### src/rtl/servo_pkg.sv
// Shared constants and state encoding for the servo slew scheduler and servo bank.
package servo_pkg;

    localparam int NUM_SERVOS = 24;
    localparam int SEL_W      = 5;
    localparam int POS_W      = 16;

    // state    | meaning
    // ST_IDLE  | waiting for frame wrap, host writes accepted
    // ST_SWEEP | one channel per cycle slewed toward its target
    typedef enum logic {
        ST_IDLE  = 1'b0,
        ST_SWEEP = 1'b1
    } state_t;

endpackage

### src/rtl/servo_slew_step.sv
// Combinational slew step: moves current toward target by at most step_q.
// Positions are signed two's complement; the difference is formed one bit
// wider so the full -32768..32767 range never overflows.
module servo_slew_step
#(
    parameter int POS_W = servo_pkg::POS_W
) (
    input  logic [POS_W-1:0] i_current,
    input  logic [POS_W-1:0] i_target,
    input  logic [POS_W-1:0] i_step_q,
    output logic [POS_W-1:0] o_next,
    output logic             o_changed
);
    import servo_pkg::*;

    // Plain bit vectors: add/sub are identical for signed and unsigned,
    // only the top bit of the widened difference is read as a sign.
    logic [POS_W:0] w_cur_ext;
    logic [POS_W:0] w_tgt_ext;
    logic [POS_W:0] w_step_ext;
    logic [POS_W:0] w_diff;
    logic [POS_W:0] w_abs;
    logic [POS_W:0] w_moved;
    logic           w_neg;

    assign w_cur_ext  = {i_current[POS_W-1], i_current};
    assign w_tgt_ext  = {i_target[POS_W-1], i_target};
    assign w_step_ext = {1'b0, i_step_q};
    assign w_diff     = w_tgt_ext - w_cur_ext;
    assign w_neg      = w_diff[POS_W];
    assign w_abs      = w_neg ? (~w_diff + 1'b1) : w_diff;
    assign w_moved    = w_neg ? (w_cur_ext - w_step_ext) : (w_cur_ext + w_step_ext);

    // Land exactly on target when within one step, otherwise take a full step.
    // A full step never passes the target, so the narrowed result stays in range.
    always_comb begin
        o_next = i_target;
        if (w_abs > w_step_ext) begin
            o_next = w_moved[POS_W-1:0];
        end
        o_changed = (o_next != i_current);
    end

endmodule

### src/rtl/servo_slew_scheduler.sv
// Per-frame slew scheduler in front of the servo bank. Host writes set the
// per-channel targets; once per frame every channel is stepped toward its
// target and a command is issued for each channel that moved. Snap writes
// jump straight to the target and emit one command the following cycle.
module servo_slew_scheduler
#(
    parameter int NUM_SERVOS   = servo_pkg::NUM_SERVOS,
    parameter int SEL_W        = servo_pkg::SEL_W,
    parameter int POS_W        = servo_pkg::POS_W,
    parameter int FRAME_CYCLES = 1000000
) (
    input  logic                  i_clk,
    input  logic                  i_rst,
    input  logic [SEL_W-1:0]      i_wr_select,
    input  logic [POS_W-1:0]      i_wr_position,
    input  logic                  i_wr_snap,
    input  logic                  i_wr_valid,
    output logic                  o_wr_ready,
    output logic                  o_wr_err,
    input  logic [POS_W-1:0]      i_step,
    output logic [SEL_W-1:0]      o_select,
    output logic [POS_W-1:0]      o_position,
    output logic                  o_out_valid,
    output logic                  o_busy,
    output logic [NUM_SERVOS-1:0] o_at_target
);
    import servo_pkg::*;

    localparam int               CNT_W    = $clog2(FRAME_CYCLES);
    localparam logic [CNT_W-1:0] CNT_LAST = CNT_W'(FRAME_CYCLES - 1);
    localparam logic [SEL_W-1:0] IDX_LAST = SEL_W'(NUM_SERVOS - 1);

    state_t                r_state;
    state_t                w_state_nxt;
    logic [CNT_W-1:0]      r_frame_cnt;
    logic [SEL_W-1:0]      r_idx;
    logic [POS_W-1:0]      r_step_q;
    logic [POS_W-1:0]      r_target  [NUM_SERVOS];
    logic [POS_W-1:0]      r_current [NUM_SERVOS];
    logic                  r_out_valid;
    logic [SEL_W-1:0]      r_select;
    logic [POS_W-1:0]      r_position;
    logic                  r_wr_err;
    logic [NUM_SERVOS-1:0] r_at_target;

    logic                  w_wrap;
    logic                  w_wr_accept;
    logic                  w_sel_ok;
    logic                  w_snap_emit;
    logic                  w_sweep_write;
    logic [POS_W-1:0]      w_cur;
    logic [POS_W-1:0]      w_tgt;
    logic [POS_W-1:0]      w_next;
    logic                  w_changed;

    assign w_wrap      = (r_frame_cnt == CNT_LAST);
    assign o_wr_ready  = i_rst && (r_state == ST_IDLE);
    assign o_busy      = (r_state == ST_SWEEP);
    assign w_wr_accept = i_wr_valid && o_wr_ready;
    assign w_sel_ok    = (int'(i_wr_select) < NUM_SERVOS);
    assign w_snap_emit = w_wr_accept && w_sel_ok && i_wr_snap;

    // Sweep reads one channel per cycle; r_idx stays below NUM_SERVOS while sweeping.
    assign w_cur = r_current[r_idx];
    assign w_tgt = r_target[r_idx];

    servo_slew_step #(
        .POS_W (POS_W)
    ) u_step (
        .i_current (w_cur),
        .i_target  (w_tgt),
        .i_step_q  (r_step_q),
        .o_next    (w_next),
        .o_changed (w_changed)
    );

    assign w_sweep_write = (r_state == ST_SWEEP) && w_changed;

    // State register.
    always_ff @(posedge i_clk) begin
        if (!i_rst) begin
            r_state <= ST_IDLE;
        end else begin
            r_state <= w_state_nxt;
        end
    end

    // Next state: start a sweep on frame wrap, finish after the last channel.
    always_comb begin
        w_state_nxt = r_state;
        case (r_state)
            ST_IDLE:  if (w_wrap) w_state_nxt = ST_SWEEP;
            ST_SWEEP: if (r_idx == IDX_LAST) w_state_nxt = ST_IDLE;
        endcase
    end

    // Free-running frame counter, independent of the sweep state.
    always_ff @(posedge i_clk) begin
        if (!i_rst) begin
            r_frame_cnt <= '0;
        end else if (w_wrap) begin
            r_frame_cnt <= '0;
        end else begin
            r_frame_cnt <= r_frame_cnt + 1'b1;
        end
    end

    // Channel index and step latch; step is frozen for the whole sweep.
    always_ff @(posedge i_clk) begin
        if (!i_rst) begin
            r_idx    <= '0;
            r_step_q <= '0;
        end else if (w_wrap) begin
            r_idx    <= '0;
            r_step_q <= i_step;
        end else if (r_state == ST_SWEEP) begin
            r_idx <= r_idx + 1'b1;
        end
    end

    // Target/current tables. Host writes only land in IDLE and sweep updates
    // only in SWEEP, so the two write paths never collide.
    always_ff @(posedge i_clk) begin
        if (!i_rst) begin
            for (int i = 0; i < NUM_SERVOS; i++) begin
                r_target[i]  <= '0;
                r_current[i] <= '0;
            end
        end else begin
            if (w_wr_accept && w_sel_ok) begin
                r_target[i_wr_select] <= i_wr_position;
                if (i_wr_snap) begin
                    r_current[i_wr_select] <= i_wr_position;
                end
            end
            if (w_sweep_write) begin
                r_current[r_idx] <= w_next;
            end
        end
    end

    // Registered command port and write-error pulse.
    always_ff @(posedge i_clk) begin
        if (!i_rst) begin
            r_out_valid <= 1'b0;
            r_select    <= '0;
            r_position  <= '0;
            r_wr_err    <= 1'b0;
        end else begin
            r_out_valid <= 1'b0;
            r_wr_err    <= w_wr_accept && !w_sel_ok;
            if (w_snap_emit) begin
                r_out_valid <= 1'b1;
                r_select    <= i_wr_select;
                r_position  <= i_wr_position;
            end else if (w_sweep_write) begin
                r_out_valid <= 1'b1;
                r_select    <= r_idx;
                r_position  <= w_next;
            end
        end
    end

    // Per-channel settled flags, one cycle behind the tables.
    always_ff @(posedge i_clk) begin
        if (!i_rst) begin
            r_at_target <= '0;
        end else begin
            for (int i = 0; i < NUM_SERVOS; i++) begin
                r_at_target[i] <= (r_current[i] == r_target[i]);
            end
        end
    end

    assign o_out_valid = r_out_valid;
    assign o_select    = r_select;
    assign o_position  = r_position;
    assign o_wr_err    = r_wr_err;
    assign o_at_target = r_at_target;

endmodule
### config.mk
export PLATFORM = ihp-sg13g2
export DESIGN_NAME = servo_slew_scheduler
export DESIGN_NICKNAME = d
export VERILOG_FILES = /design/src/rtl/servo_pkg.sv /design/src/rtl/servo_slew_step.sv /design/src/rtl/servo_slew_scheduler.sv
export SDC_FILE = /design/constraint.sdc
export NUM_CORES = 2
export LEC_CHECK = 0
export BUFFER_PORTS_ARGS = -buffer_cell sg13g2_buf_2
export CAP_MARGIN = 0
export CORE_AREA = 18 18 619 622
export DETAILED_ROUTE_END_ITERATION = 10
export DIE_AREA = 0 0 637 640
export MAX_ROUTING_LAYER = Metal4
export RECOVER_POWER = 100
export SYNTH_ARGS = -nofsm -noshare
export SYNTH_HDL_FRONTEND = slang
export SYNTH_SLANG_ARGS = --single-unit
### constraint.sdc
create_clock -name i_clk -period 4.2 [get_ports i_clk]
set_clock_uncertainty 0.05 [all_clocks]
set_input_delay 0.84 -clock i_clk [delete_from_list [all_inputs] [get_ports i_clk]]
set_output_delay 0.84 -clock i_clk [all_outputs]
set_load 0.01 [all_outputs]
### ihp-sg13g2_excerpts/config.mk
# Some lines of ihp-sg13g2/config.mk
# A value set with ?= is a default, which the design's own settings replace.
export DONT_USE_CELLS += \
sg13g2_lgcp_1 \
sg13g2_sighold \
sg13g2_slgcp_1 \
sg13g2_dfrbp_2
export IO_PLACER_V ?= Metal2
export IO_PLACER_H ?= Metal3
export CORE_MARGIN ?= 17.5
export PLACE_DENSITY ?= 0.65
export MIN_ROUTING_LAYER    ?= Metal2
export MAX_ROUTING_LAYER    ?= Metal5
### ihp-sg13g2_excerpts/tech.lef
# Some lines of ihp-sg13g2/lef/sg13g2_tech.lef
LAYER Metal2
  TYPE ROUTING ;
  DIRECTION VERTICAL ;
  PITCH 0.48 ;
  WIDTH 0.20 ;
END Metal2
LAYER Metal3
  TYPE ROUTING ;
  DIRECTION HORIZONTAL ;
  PITCH 0.42 ;
  WIDTH 0.20 ;
END Metal3
LAYER Metal4
  TYPE ROUTING ;
  DIRECTION VERTICAL ;
  PITCH 0.48 ;
  WIDTH 0.20 ;
END Metal4
LAYER Metal5
  TYPE ROUTING ;
  DIRECTION HORIZONTAL ;
  PITCH 0.42 ;
  WIDTH 0.20 ;
END Metal5
# Some lines of ihp-sg13g2/lef/sg13g2_stdcell.lef
SITE CoreSite
  CLASS CORE ;
  SIZE 0.48 BY 3.78 ;
END CoreSite
### ihp-sg13g2_excerpts/setRC.tcl
# Some lines of ihp-sg13g2/setRC.tcl
# kohm/um and pF/um, for estimates until the routed wires are extracted.
set_layer_rc -layer Metal2 -resistance 2.53519E-03 -capacitance 1.69121E-04
set_layer_rc -layer Metal3 -resistance 1.54329E-03 -capacitance 1.82832E-04
set_layer_rc -layer Metal4 -resistance 6.31424E-04 -capacitance 1.66454E-04
set_layer_rc -layer Metal5 -resistance 6.84051E-04 -capacitance 8.57431E-05
set_wire_rc -signal -resistance 2.07259E-03 -capacitance 1.73072E-04
set_wire_rc -clock -resistance 2.48603E-03 -capacitance 1.44812E-04
### ihp-sg13g2_excerpts/cells.lib
/* Parts of the Liberty data used for synthesis and timing (excerpt, values as in the source). It
   holds, for a selection of cell families, the type with the most instances after synthesis. It
   also covers part of the worst setup path after layout. Delay tables are given for some arcs of
   that path. Of an arc's conditions, only those that set its delay on the path are kept. Other
   cells, attributes and tables are omitted. */
/* ihp-sg13g2/lib/sg13g2_stdcell_typ_1p20V_25C.lib */
library (sg13g2_stdcell_typ_1p20V_25C) {
  delay_model : table_lookup;
  capacitive_load_unit (1,pf);
  leakage_power_unit : "1pW";
  time_unit : "1ns";
  voltage_unit : "1V";
  nom_temperature : 25;
  nom_voltage : 1.2;
  operating_conditions (sg13g2_stdcell_typ_1p20V_25C) {
    process : 1;
    temperature : 25;
    voltage : 1.2;
  }
  lu_table_template (TIMING_DELAY_7x7ds1) {
    variable_1 : input_net_transition;
    variable_2 : total_output_net_capacitance;
  }
  cell (sg13g2_a22oi_1) {
    area : 10.8486;
    pin (Y) {
      direction : "output";
      function : "!((A1*A2)+(B1*B2))";
      timing () {
        related_pin : "B2";
        timing_sense : negative_unate;
        timing_type : combinational;
        when : "(A1 * !A2)";
        cell_rise (TIMING_DELAY_7x7ds1) {
          index_1 ("0.0186, 0.0966, 0.174, 0.3294, 0.6408, 1.263, 2.5074");
          index_2 ("0.001, 0.0234, 0.039, 0.0648, 0.108, 0.18, 0.3");
          values ( \
            "0.0488768, 0.181292, 0.271338, 0.41983, 0.66821, 1.08206, 1.77091", \
            "0.0767183, 0.216653, 0.307048, 0.455959, 0.704842, 1.11851, 1.80894", \
            "0.0944001, 0.250369, 0.341671, 0.49049, 0.739276, 1.15394, 1.84245", \
            "0.118289, 0.310258, 0.410019, 0.563008, 0.81227, 1.22599, 1.91567", \
            "0.150558, 0.4019, 0.523683, 0.69707, 0.958837, 1.37604, 2.06512", \
            "0.191179, 0.527392, 0.684325, 0.902302, 1.20882, 1.66016, 2.35871", \
            "0.240286, 0.68933, 0.902984, 1.18863, 1.58235, 2.12844, 2.91052" \
          );
        }
      }
    }
    pin (A1) {
      direction : "input";
      capacitance : 0.00310361;
      rise_capacitance : 0.00308057;
      fall_capacitance : 0.00312665;
    }
    pin (A2) {
      direction : "input";
      capacitance : 0.00309569;
      rise_capacitance : 0.00314706;
      fall_capacitance : 0.00304433;
    }
    pin (B1) {
      direction : "input";
      capacitance : 0.00303787;
      rise_capacitance : 0.00317505;
      fall_capacitance : 0.0029007;
    }
    pin (B2) {
      direction : "input";
      capacitance : 0.00301539;
      rise_capacitance : 0.00307879;
      fall_capacitance : 0.002952;
    }
  }
  cell (sg13g2_buf_1) {
    area : 7.2576;
    pin (X) {
      direction : "output";
      function : "A";
      timing () {
        related_pin : "A";
        timing_sense : positive_unate;
        timing_type : combinational;
        cell_rise (TIMING_DELAY_7x7ds1) {
          index_1 ("0.0186, 0.0966, 0.174, 0.3294, 0.6408, 1.263, 2.5074");
          index_2 ("0.001, 0.0234, 0.039, 0.0648, 0.108, 0.18, 0.3");
          values ( \
            "0.0497009, 0.115315, 0.158891, 0.230819, 0.350969, 0.551218, 0.884669", \
            "0.0829743, 0.149228, 0.192875, 0.26469, 0.385024, 0.585176, 0.91895", \
            "0.103788, 0.170779, 0.214343, 0.286279, 0.406452, 0.606907, 0.940268", \
            "0.132908, 0.202704, 0.246186, 0.317797, 0.437829, 0.63809, 0.971759", \
            "0.172056, 0.249008, 0.292117, 0.363637, 0.483223, 0.683356, 1.01661", \
            "0.224761, 0.315172, 0.358203, 0.429152, 0.5489, 0.747993, 1.08054", \
            "0.295565, 0.406667, 0.45348, 0.525325, 0.64542, 0.845755, 1.1786" \
          );
        }
      }
    }
    pin (A) {
      direction : "input";
      capacitance : 0.00226339;
      rise_capacitance : 0.00229273;
      fall_capacitance : 0.00223405;
    }
  }
  cell (sg13g2_dfrbpq_1) {
    area : 48.9888;
    cell_leakage_power : 510.516;
    pin (Q) {
      direction : "output";
      function : "IQ";
    }
    pin (CLK) {
      direction : "input";
      capacitance : 0.00276968;
      rise_capacitance : 0.00296935;
      fall_capacitance : 0.00253673;
    }
    pin (D) {
      direction : "input";
      capacitance : 0.00141962;
      rise_capacitance : 0.00140953;
      fall_capacitance : 0.00142972;
    }
    pin (RESET_B) {
      direction : "input";
      capacitance : 0.00508666;
      rise_capacitance : 0.00509659;
      fall_capacitance : 0.00507838;
    }
    ff (IQ,IQN) {
      clear : "RESET_B'";
      clocked_on : "CLK";
      next_state : "D";
    }
  }
  cell (sg13g2_mux2_1) {
    area : 18.144;
    cell_leakage_power : 246.339;
    pin (X) {
      direction : "output";
      function : "(!S*A0)+(S*A1)";
      timing () {
        related_pin : "S";
        timing_sense : negative_unate;
        timing_type : combinational;
        when : "(A0 * !A1)";
        cell_fall (TIMING_DELAY_7x7ds1) {
          index_1 ("0.0186, 0.0966, 0.174, 0.3294, 0.6408, 1.263, 2.5074");
          index_2 ("0.001, 0.0234, 0.039, 0.0648, 0.108, 0.18, 0.3");
          values ( \
            "0.138607, 0.204684, 0.240811, 0.299048, 0.395457, 0.555442, 0.821987", \
            "0.171992, 0.237997, 0.274246, 0.332492, 0.428918, 0.58914, 0.855724", \
            "0.193266, 0.259153, 0.295551, 0.353757, 0.450214, 0.610351, 0.876965", \
            "0.223782, 0.289763, 0.326061, 0.384371, 0.480781, 0.640974, 0.90745", \
            "0.268417, 0.334422, 0.370815, 0.429111, 0.525507, 0.685743, 0.952196", \
            "0.330238, 0.396961, 0.433315, 0.491585, 0.588106, 0.748273, 1.01484", \
            "0.412935, 0.481315, 0.517845, 0.576458, 0.672935, 0.833431, 1.0999" \
          );
        }
      }
    }
    pin (A0) {
      direction : "input";
      capacitance : 0.00278055;
      rise_capacitance : 0.00282301;
      fall_capacitance : 0.00273808;
    }
    pin (A1) {
      direction : "input";
      capacitance : 0.00288461;
      rise_capacitance : 0.0029269;
      fall_capacitance : 0.00284232;
    }
    pin (S) {
      direction : "input";
      capacitance : 0.00505031;
      rise_capacitance : 0.00509659;
      fall_capacitance : 0.00500403;
    }
  }
  cell (sg13g2_nand2_1) {
    area : 7.2576;
    cell_leakage_power : 81.2456;
    pin (Y) {
      direction : "output";
      function : "!(A*B)";
    }
    pin (A) {
      direction : "input";
      capacitance : 0.00288593;
      rise_capacitance : 0.00292764;
      fall_capacitance : 0.00284422;
    }
    pin (B) {
      direction : "input";
      capacitance : 0.00297812;
      rise_capacitance : 0.00309603;
      fall_capacitance : 0.0028602;
    }
  }
  cell (sg13g2_o21ai_1) {
    area : 9.072;
    cell_leakage_power : 126.64;
    pin (Y) {
      direction : "output";
      function : "!((A1+A2)*B1)";
    }
    pin (A1) {
      direction : "input";
      capacitance : 0.00337155;
      rise_capacitance : 0.00346418;
      fall_capacitance : 0.00327892;
    }
    pin (A2) {
      direction : "input";
      capacitance : 0.0033406;
      rise_capacitance : 0.00352754;
      fall_capacitance : 0.00315366;
    }
    pin (B1) {
      direction : "input";
      capacitance : 0.00320963;
      rise_capacitance : 0.00329962;
      fall_capacitance : 0.00311964;
    }
  }
}
After elaboration in Yosys (flattened, before gate mapping)
Memory sizes are Yosys's and may differ from the RTL's. A register that Yosys moved wholly into a read port is not among the register bits.
Index checks and enable logic that the tools add are counted.
{"block": "op_classes", "add_sub_neg": 6, "order_cmp": 2, "eq_ne": 27, "mux": 35, "bitwise_logic": 3, "n_reduce_logical": 12}
{"cell": "$eq A16 B16 Y1", "count": 24}
{"cell": "$mux W16", "count": 7}
{"cell": "$reduce_or A16 Y1", "count": 3}
{"cell": "$mux W5", "count": 9}
{"cell": "$add A20 B1 Y20 const B", "count": 1}
{"cell": "$eq A20 B20 Y1 const B", "count": 1}
{"cell": "$add A17 B1 Y17 const B", "count": 1}
{"cell": "$gt A17 B16 Y1", "count": 1}
{"cell": "$mux W1", "count": 17}
{"cell": "$mux W17", "count": 1}
{"cell": "$not A17 Y17", "count": 1}
{"cell": "$sub A16 B16 Y17", "count": 1}
{"cell": "$add A16 B16 Y16", "count": 1}
{"cell": "$ne A16 B16 Y1", "count": 1}
{"cell": "$sub A16 B16 Y16", "count": 1}
{"cell": "$logic_and A1 B1 Y1", "count": 6}
{"cell": "$add A5 B1 Y5 const B", "count": 1}
{"cell": "$eq A5 B5 Y1 const B", "count": 1}
{"cell": "$lt A5 B5 Y1 const B", "count": 1}
{"cell": "$not A1 Y1", "count": 2}
{"cell": "$pmux W1 S2", "count": 1}
{"cell": "$reduce_bool A2 Y1", "count": 1}
{"cell": "$reduce_or A2 Y1", "count": 1}
{"cell": "$logic_not A1 Y1", "count": 1}
{"block": "totals", "regBits": 89, "ramBits": 768, "output_inout_bits": 49, "mem_count": 2}
{"name": "r_current", "words": 24, "word_bits": 16, "read_ports": 25, "rd_clocked_by_memory_dff": 1, "write_ports": 24, "line_no": "servo_slew_scheduler.sv:39", "rtl": "logic [POS_W-1:0] r_current [NUM_SERVOS];"}
{"name": "r_target", "words": 24, "word_bits": 16, "read_ports": 25, "rd_clocked_by_memory_dff": 1, "write_ports": 24, "line_no": "servo_slew_scheduler.sv:38", "rtl": "logic [POS_W-1:0] r_target [NUM_SERVOS];"}

Longest topological paths before layout
{"block": "logic_depth", "depth_word": 13, "depth_mapped": 41, "depth_no_buf": 24}

Hierarchy
From an unflattened synthesis, not the netlist that was laid out.
{"block": "unflattened", "cells_unflattened": 5537, "area_unflattened_um2": 107491.8}
{"module": "servo_slew_scheduler", "n_inst": 1, "cells_per_inst": 4805, "area_per_inst_um2": 100031.5, "seq_area_each_um2": 48498.9}
{"module": "servo_slew_step", "n_inst": 1, "cells_per_inst": 732, "area_per_inst_um2": 7460.3, "seq_area_each_um2": 0.0}

Worst setup path before layout
OpenSTA, ideal clock, no wires.
{"block": "synth_timing", "kind": "reg2reg", "startpoint": "register (tool-made name)", "endpoint": "memory r_current[2][10]", "t_arrival_ps": 4397, "setup_slack_ps": -369, "stages_incl_launch_ff": 39, "n_path_buf": 14, "period_less_slack_ps": 4569, "path_cell_list": "dfrbpq_1 -> buf_16 -> buf_16 -> buf_16 -> mux4_1 -> a221oi_1 -> a21o_1 -> nand4_1 -> buf_1 -> a221oi_1 -> or4_1 -> buf_2 -> nand3_1 -> buf_4 -> o21ai_1 -> xnor2_1 -> buf_8 -> nand4_1 -> [3 not listed] -> and4_1 -> nor2b_2 -> a221oi_1 -> o21ai_1 -> buf_2 -> and3_1 -> buf_8 -> mux2_1 -> xnor2_1 -> nor4_2 -> a21oi_2 -> buf_8 -> and3_2 -> buf_8 -> a22oi_1 -> buf_8 -> buf_16 -> mux2_1"}
{"element": "end: declaration", "line_no": "servo_slew_scheduler.sv:39"}

Cells and area after synthesis, for the excerpt's cell types
{"cell_type": "dfrbpq_1", "count": 990, "area_um2": 48498.9}
{"cell_type": "nand2_1", "count": 935, "area_um2": 6785.9}
{"cell_type": "mux2_1", "count": 672, "area_um2": 12192.8}
{"cell_type": "o21ai_1", "count": 487, "area_um2": 4418.1}
{"cell_type": "buf_1", "count": 336, "area_um2": 2438.6}
{"cell_type": "a22oi_1", "count": 86, "area_um2": 933.0}
{"cell_type": "other types (35)", "count": 2326, "area_um2": 32586.6}
{"cell_type": "all cells", "count": 5832, "area_um2": 107853.8}

Slew, load and delay along the final worst setup path
With extracted wires. A load is pins plus wire; the timer also models wire resistance, so a delay can differ from the table's value at that load.
{"block": "layout_path_start", "kind": "reg2reg", "launch_clock_arrival_ns": 0.4170}
{"cell_type": "dfrbpq_2", "arc": "CLK -> Q", "edge_in_out": "rise -> rise", "wire_delay_in_ns": 0.0000, "input_slew_ns": 0.0264, "output_load_pF": 0.0445, "arc_delay_ns": 0.2392}
{"cell_type": "buf_8", "arc": "A -> X", "edge_in_out": "rise -> rise", "wire_delay_in_ns": 0.0002, "input_slew_ns": 0.0998, "output_load_pF": 0.0283, "arc_delay_ns": 0.1054}
{"cell_type": "buf_8", "arc": "A -> X", "edge_in_out": "rise -> rise", "wire_delay_in_ns": 0.0009, "input_slew_ns": 0.0304, "output_load_pF": 0.0996, "arc_delay_ns": 0.0985}
{"cell_type": "buf_4", "arc": "A -> X", "edge_in_out": "rise -> rise", "wire_delay_in_ns": 0.0040, "input_slew_ns": 0.0619, "output_load_pF": 0.0504, "arc_delay_ns": 0.1342}
{"cell_type": "mux4_1", "arc": "S0 -> X", "edge_in_out": "rise -> fall", "wire_delay_in_ns": 0.0008, "input_slew_ns": 0.0657, "output_load_pF": 0.0062, "arc_delay_ns": 0.2377}
{"cell_type": "buf_4", "arc": "A -> X", "edge_in_out": "fall -> fall", "wire_delay_in_ns": 0.0001, "input_slew_ns": 0.0468, "output_load_pF": 0.0388, "arc_delay_ns": 0.1015}
{"cell_type": "a22oi_1", "arc": "B2 -> Y", "edge_in_out": "fall -> rise", "wire_delay_in_ns": 0.0021, "input_slew_ns": 0.0438, "output_load_pF": 0.0167, "arc_delay_ns": 0.1521}
{"cell_type": "nand3_1", "arc": "C -> Y", "edge_in_out": "rise -> fall", "wire_delay_in_ns": 0.0004, "input_slew_ns": 0.1725, "output_load_pF": 0.0302, "arc_delay_ns": 0.2904}
{"cell_type": "buf_4", "arc": "A -> X", "edge_in_out": "fall -> fall", "wire_delay_in_ns": 0.0011, "input_slew_ns": 0.2676, "output_load_pF": 0.0222, "arc_delay_ns": 0.1617}
{"cell_type": "buf_8", "arc": "A -> X", "edge_in_out": "fall -> fall", "wire_delay_in_ns": 0.0003, "input_slew_ns": 0.0409, "output_load_pF": 0.0163, "arc_delay_ns": 0.0790}
{"cell_type": "xor2_1", "arc": "B -> X", "edge_in_out": "fall -> rise", "wire_delay_in_ns": 0.0003, "input_slew_ns": 0.0223, "output_load_pF": 0.0097, "arc_delay_ns": 0.1035}
{"cell_type": "nand3_1", "arc": "C -> Y", "edge_in_out": "rise -> fall", "wire_delay_in_ns": 0.0001, "input_slew_ns": 0.1339, "output_load_pF": 0.0116, "arc_delay_ns": 0.1595}
{"cell_type": "[18 not listed]"}
{"cell_type": "mux2_1", "arc": "S -> X", "edge_in_out": "rise -> fall", "wire_delay_in_ns": 0.0003, "input_slew_ns": 0.1528, "output_load_pF": 0.0113, "arc_delay_ns": 0.2177}
{"cell_type": "xor2_1", "arc": "B -> X", "edge_in_out": "fall -> fall", "wire_delay_in_ns": 0.0002, "input_slew_ns": 0.0581, "output_load_pF": 0.0087, "arc_delay_ns": 0.1178}
{"cell_type": "a21o_2", "arc": "A2 -> X", "edge_in_out": "fall -> fall", "wire_delay_in_ns": 0.0001, "input_slew_ns": 0.0801, "output_load_pF": 0.0218, "arc_delay_ns": 0.1859}
{"cell_type": "a21oi_2", "arc": "A2 -> Y", "edge_in_out": "fall -> rise", "wire_delay_in_ns": 0.0006, "input_slew_ns": 0.0581, "output_load_pF": 0.0238, "arc_delay_ns": 0.1332}
{"cell_type": "buf_1", "arc": "A -> X", "edge_in_out": "rise -> rise", "wire_delay_in_ns": 0.0005, "input_slew_ns": 0.1258, "output_load_pF": 0.0094, "arc_delay_ns": 0.1158}
{"cell_type": "buf_8", "arc": "A -> X", "edge_in_out": "rise -> rise", "wire_delay_in_ns": 0.0000, "input_slew_ns": 0.0496, "output_load_pF": 0.0258, "arc_delay_ns": 0.0805}
{"cell_type": "and3_2", "arc": "C -> X", "edge_in_out": "rise -> rise", "wire_delay_in_ns": 0.0004, "input_slew_ns": 0.0271, "output_load_pF": 0.0229, "arc_delay_ns": 0.1707}
{"cell_type": "buf_1", "arc": "A -> X", "edge_in_out": "rise -> rise", "wire_delay_in_ns": 0.0002, "input_slew_ns": 0.0730, "output_load_pF": 0.0079, "arc_delay_ns": 0.0931}
{"cell_type": "nand2_2", "arc": "B -> Y", "edge_in_out": "rise -> fall", "wire_delay_in_ns": 0.0001, "input_slew_ns": 0.0422, "output_load_pF": 0.0448, "arc_delay_ns": 0.1386}
{"cell_type": "buf_8", "arc": "A -> X", "edge_in_out": "fall -> fall", "wire_delay_in_ns": 0.0010, "input_slew_ns": 0.1647, "output_load_pF": 0.0471, "arc_delay_ns": 0.1380}
{"cell_type": "buf_2", "arc": "A -> X", "edge_in_out": "fall -> fall", "wire_delay_in_ns": 0.0005, "input_slew_ns": 0.0372, "output_load_pF": 0.0467, "arc_delay_ns": 0.1300}
{"cell_type": "mux2_1", "arc": "S -> X", "edge_in_out": "fall -> rise", "wire_delay_in_ns": 0.0008, "input_slew_ns": 0.0812, "output_load_pF": 0.0057, "arc_delay_ns": 0.1568}
{"block": "layout_path_end", "t_arrival_ns": 6.0289, "required_time_ns": 4.4748, "setup_slack_ns": -1.5540}

==> results.txt <==
status = complete, but fails checks
failing checks = fanout limit, setup timing
Final GP Congestion = 0.7843
part of the power in the clock network = 40.0%
number of diodes = 0
# IOs = 90
Metal2 WL = 151.1 mm
Pwr per Cell Area = 167.4 nW/um^2
area share of the largest cell type after synthesis = 44.97%
Finished Layout Cells = 8708
total iterations of the first detailed-routing run = 6
dpl hpwl = 267.3 mm
Root Buffer = buf_16
sequential share of the synthesized area = 44.97%
leading area contributor after synthesis = dfrbpq_1
Slowest-stage cell, CP = nand3_1
Num CTS Buffers = 173
Clock Sinks = 990
final WL = 327.8 mm
clock latency on the worst-skew pair = 0.45 ns
final hold vios = 0
Nets = 8746
antenna violations before repair = 1
Net Sw Frac = 16.94%
switching power = 3.956 mW
DIE AREA = 407700 um^2
Slew HR = 70.64%
GR Overflow Total = 0
Final TNS setup = -743.66 ns
synthesized area = 107900 um^2
GRT Resource Usage Total = 13.89%
Cells after Synth = 5832
reg2reg setup slack = -1.55 ns
WL per Instance = 37.64 um
synth warn = 3
Detail Route Metal4 WL = 22.25 mm
area added between synthesis and finish = 29.34%
Clock Tree Buf Depth = 4
share of cells above drive strength 1 = 9.474%
Max Clock Freq = 0.1738 GHz
biggest cell delay along the critical path = 0.29 ns
final setup margin = -1.554 ns
Peak VDD IR = 0.005509 V
crit start category = flop
Hold WC Path Type = flop to flop
pins over their fanout limit = 1
CTS tree = done
LEAKAGE = 14780 nW
largest net degree at the start of global routing = 17
critical path peak fanout = 8
core footprint = 360900 um^2
slew of the pin with the lowest slew margin = 0.7361 ns
Critical Path AT = 6.03 ns
dpl cells = 8421
average size of a mapped cell = 18.49 um^2
fin. max-slew vios = 0
Tap Cells = 0
H-tree depth = 5
RSZ-0062 raised after global routing = yes
DR DRC count = 0
CP dominant cell by count = buf_8
# rows = 159
DRT iter0 DRCs = 4555
fin crit share = 137.0%
combinational power share = 4.8%
top cells by area, synth = dfrbpq_1, mux2_1, mux4_1
Post-CTS Hold Buffers = 0
Final Setup Violations = 534
Die Width = 637 um
Routed Antenna Nets = 0
Final min period = 5.754 ns
Int Power = 19.38 mW
Max-Cap Viols = 0
global-route wire length before repair = 457.3 mm
Die H = 640 um
Synth Flop Type = dfrbpq_1
Post-Place Setup Slack = -1.721 ns
vias = 53600
Data required, critical path = 4.47 ns
WL Metal3 = 154.4 mm
Setup Crit Path Kind = flop to flop
CP Capture Type = flop
vias in the first global route = 53080
sequential share of power = 55.2%
DR vias/cell = 6.155
PortBufs = 89
Distinct cells, synth = 41
flops & latches, synth = 990
Starting Density = 29.89%
Clock transition at path regs = 0.03 ns
[metrics by stage]
step                hold WS (ns)  util (%)  power [mW]  cell area (um^2)
detailed placement        0.2497     35.76       14.03            129100
floorplan                 0.2382         -       13.56            115600
global placement          0.2301     35.76       14.03            129100
finish                    0.2542     38.65       23.36            139500
CTS                       0.2581     38.57       23.29            139200
global route              0.2779     38.65       23.79            139500
[routing by layer]
metal / vias up / share of wire (%) / track usage, %
Metal5: - / 0 / -
Metal4: 0 / 6.8 / 0.5785
Metal3: 2581 / 47 / 17.27
Metal2: 25320 / 46 / 22.99
Metal1: 25700 / - / -
[synthesized netlist by cell type (2+ instances only)]
cell type    n
nand2_1    935
xnor2_1     87
buf_4       85
buf_16      24
a21o_1      21
nand2_2      2
dfrbpq_1   990
buf_2       67
nor4_1      95
nor2_1     219
nand2b_1    51
mux2_1     672
nor3_2       3
a221oi_1    29
a21oi_1     91
or3_1       19
nand3b_1     9
inv_1       48
buf_8      117
o21ai_1    487
nor2_2       3
nor2b_1     37
and2_1     419
nand3_1     59
nor3_1     108
buf_1      336
and3_1      16
or4_1       19
a21oi_2      8
nand4_1     59
mux4_1     183
and3_2       3
or2_1       16
nor4_2      10
a22oi_1     86
xor2_1     397
inv_2        3
and4_1      16
[final timing paths]
| kind | startpoint | end | depth (start not counted) |
|---|---|---|---|
| hold / removal | r_frame_cnt[0] | r_frame_cnt[0] | 1 |
| setup / recovery | flop | r_current[24][12] | 41 |
| setup reg to reg | flop | r_current[24][12] | 41 |
| hold reg to reg | r_frame_cnt[0] | r_frame_cnt[0] | 1 |
[cells by family after synthesis]
| family | count (synthesis) | synth area share [%] |
|---|---|---|
| simple gates | 2100 | 16.47 |
| flops | 990 | 44.97 |
| mux | 855 | 17.77 |
| compound gates | 722 | 6.472 |
| buf+inv | 680 | 7.799 |
| xor+xnor | 484 | 6.514 |
| other cells | 1 | 0.006729 |
[worst max-delay path, delay by kind of cell, from the launching register on]
family	cells	cell delay, ns
simple gates	9	1.42
compound gates	8	1.01
buf+inv	18	2.00
xor+xnor	2	0.22
mux	4	0.73
flops	1	0.24
[sequential cells by signal, indices dropped and copies added, names as in the netlist, named ones only]
register / flops
o_at_target: 24
o_busy: 1
o_out_valid: 1
o_position: 16
o_select: 5
o_wr_err: 1
r_current: 512
r_frame_cnt: 20
r_idx: 5
r_step_q: 16
r_target: 384
[cell usage in the layout, fill, tap and decap left out, types with 9 or more instances in the layout]
cell      count
and4_1       16
o21ai_1     487
nand2_1     928
nor2b_1      33
xor2_1      397
a21oi_1      88
buf_8       199
nand4_1      59
nand2b_1     51
nand2_2       9
nor4_1       91
xnor2_1      87
tiehi       990
or3_1        19
or4_1        19
a21oi_2      11
buf_1      1771
dfrbpq_1    987
a221oi_1     29
nor2_1      214
buf_2       186
a21o_1       19
mux2_1      661
buf_16      258
mux2_2       11
and3_1       15
nor3_1      103
and2_1      417
buf_4       100
inv_1        48
mux4_1      183
nand3_1      59
nor4_2       14
nand3b_1      9
or2_1        16
a22oi_1      86
[power groups by stage]
stage | sequential, mW | clock, mW | combinational [mW]
2_1_floorplan | 13.0 | 0 | 0.566
3_3_place_gp | 13.0 | 0 | 1.03
3_5_place_dp | 13.0 | 0 | 1.04
4_1_cts | 12.9 | 9.32 | 1.09
5_1_grt | 12.9 | 9.69 | 1.21
6_report | 12.9 | 9.34 | 1.13
[timing repair]
item,4_1_cts,5_1_grt
setup endpoints to repair,534,534
pin swaps,47,32
resized for setup,150,39
setup buffers,84,36
[final cells by class]
class | instances | area (um^2)
tie cells | 990 | 7185
clock inverters | 1 | 7.258
clock buffers | 177 | 8029
inverters | 51 | 283.0
repair buffers | 2338 | 24380
fillers | 22090 | 221400
flip-flops and latches | 990 | 48500
multi-input cells | 4161 | 51120
No activity file was read; power rests on OpenSTA's default activity.
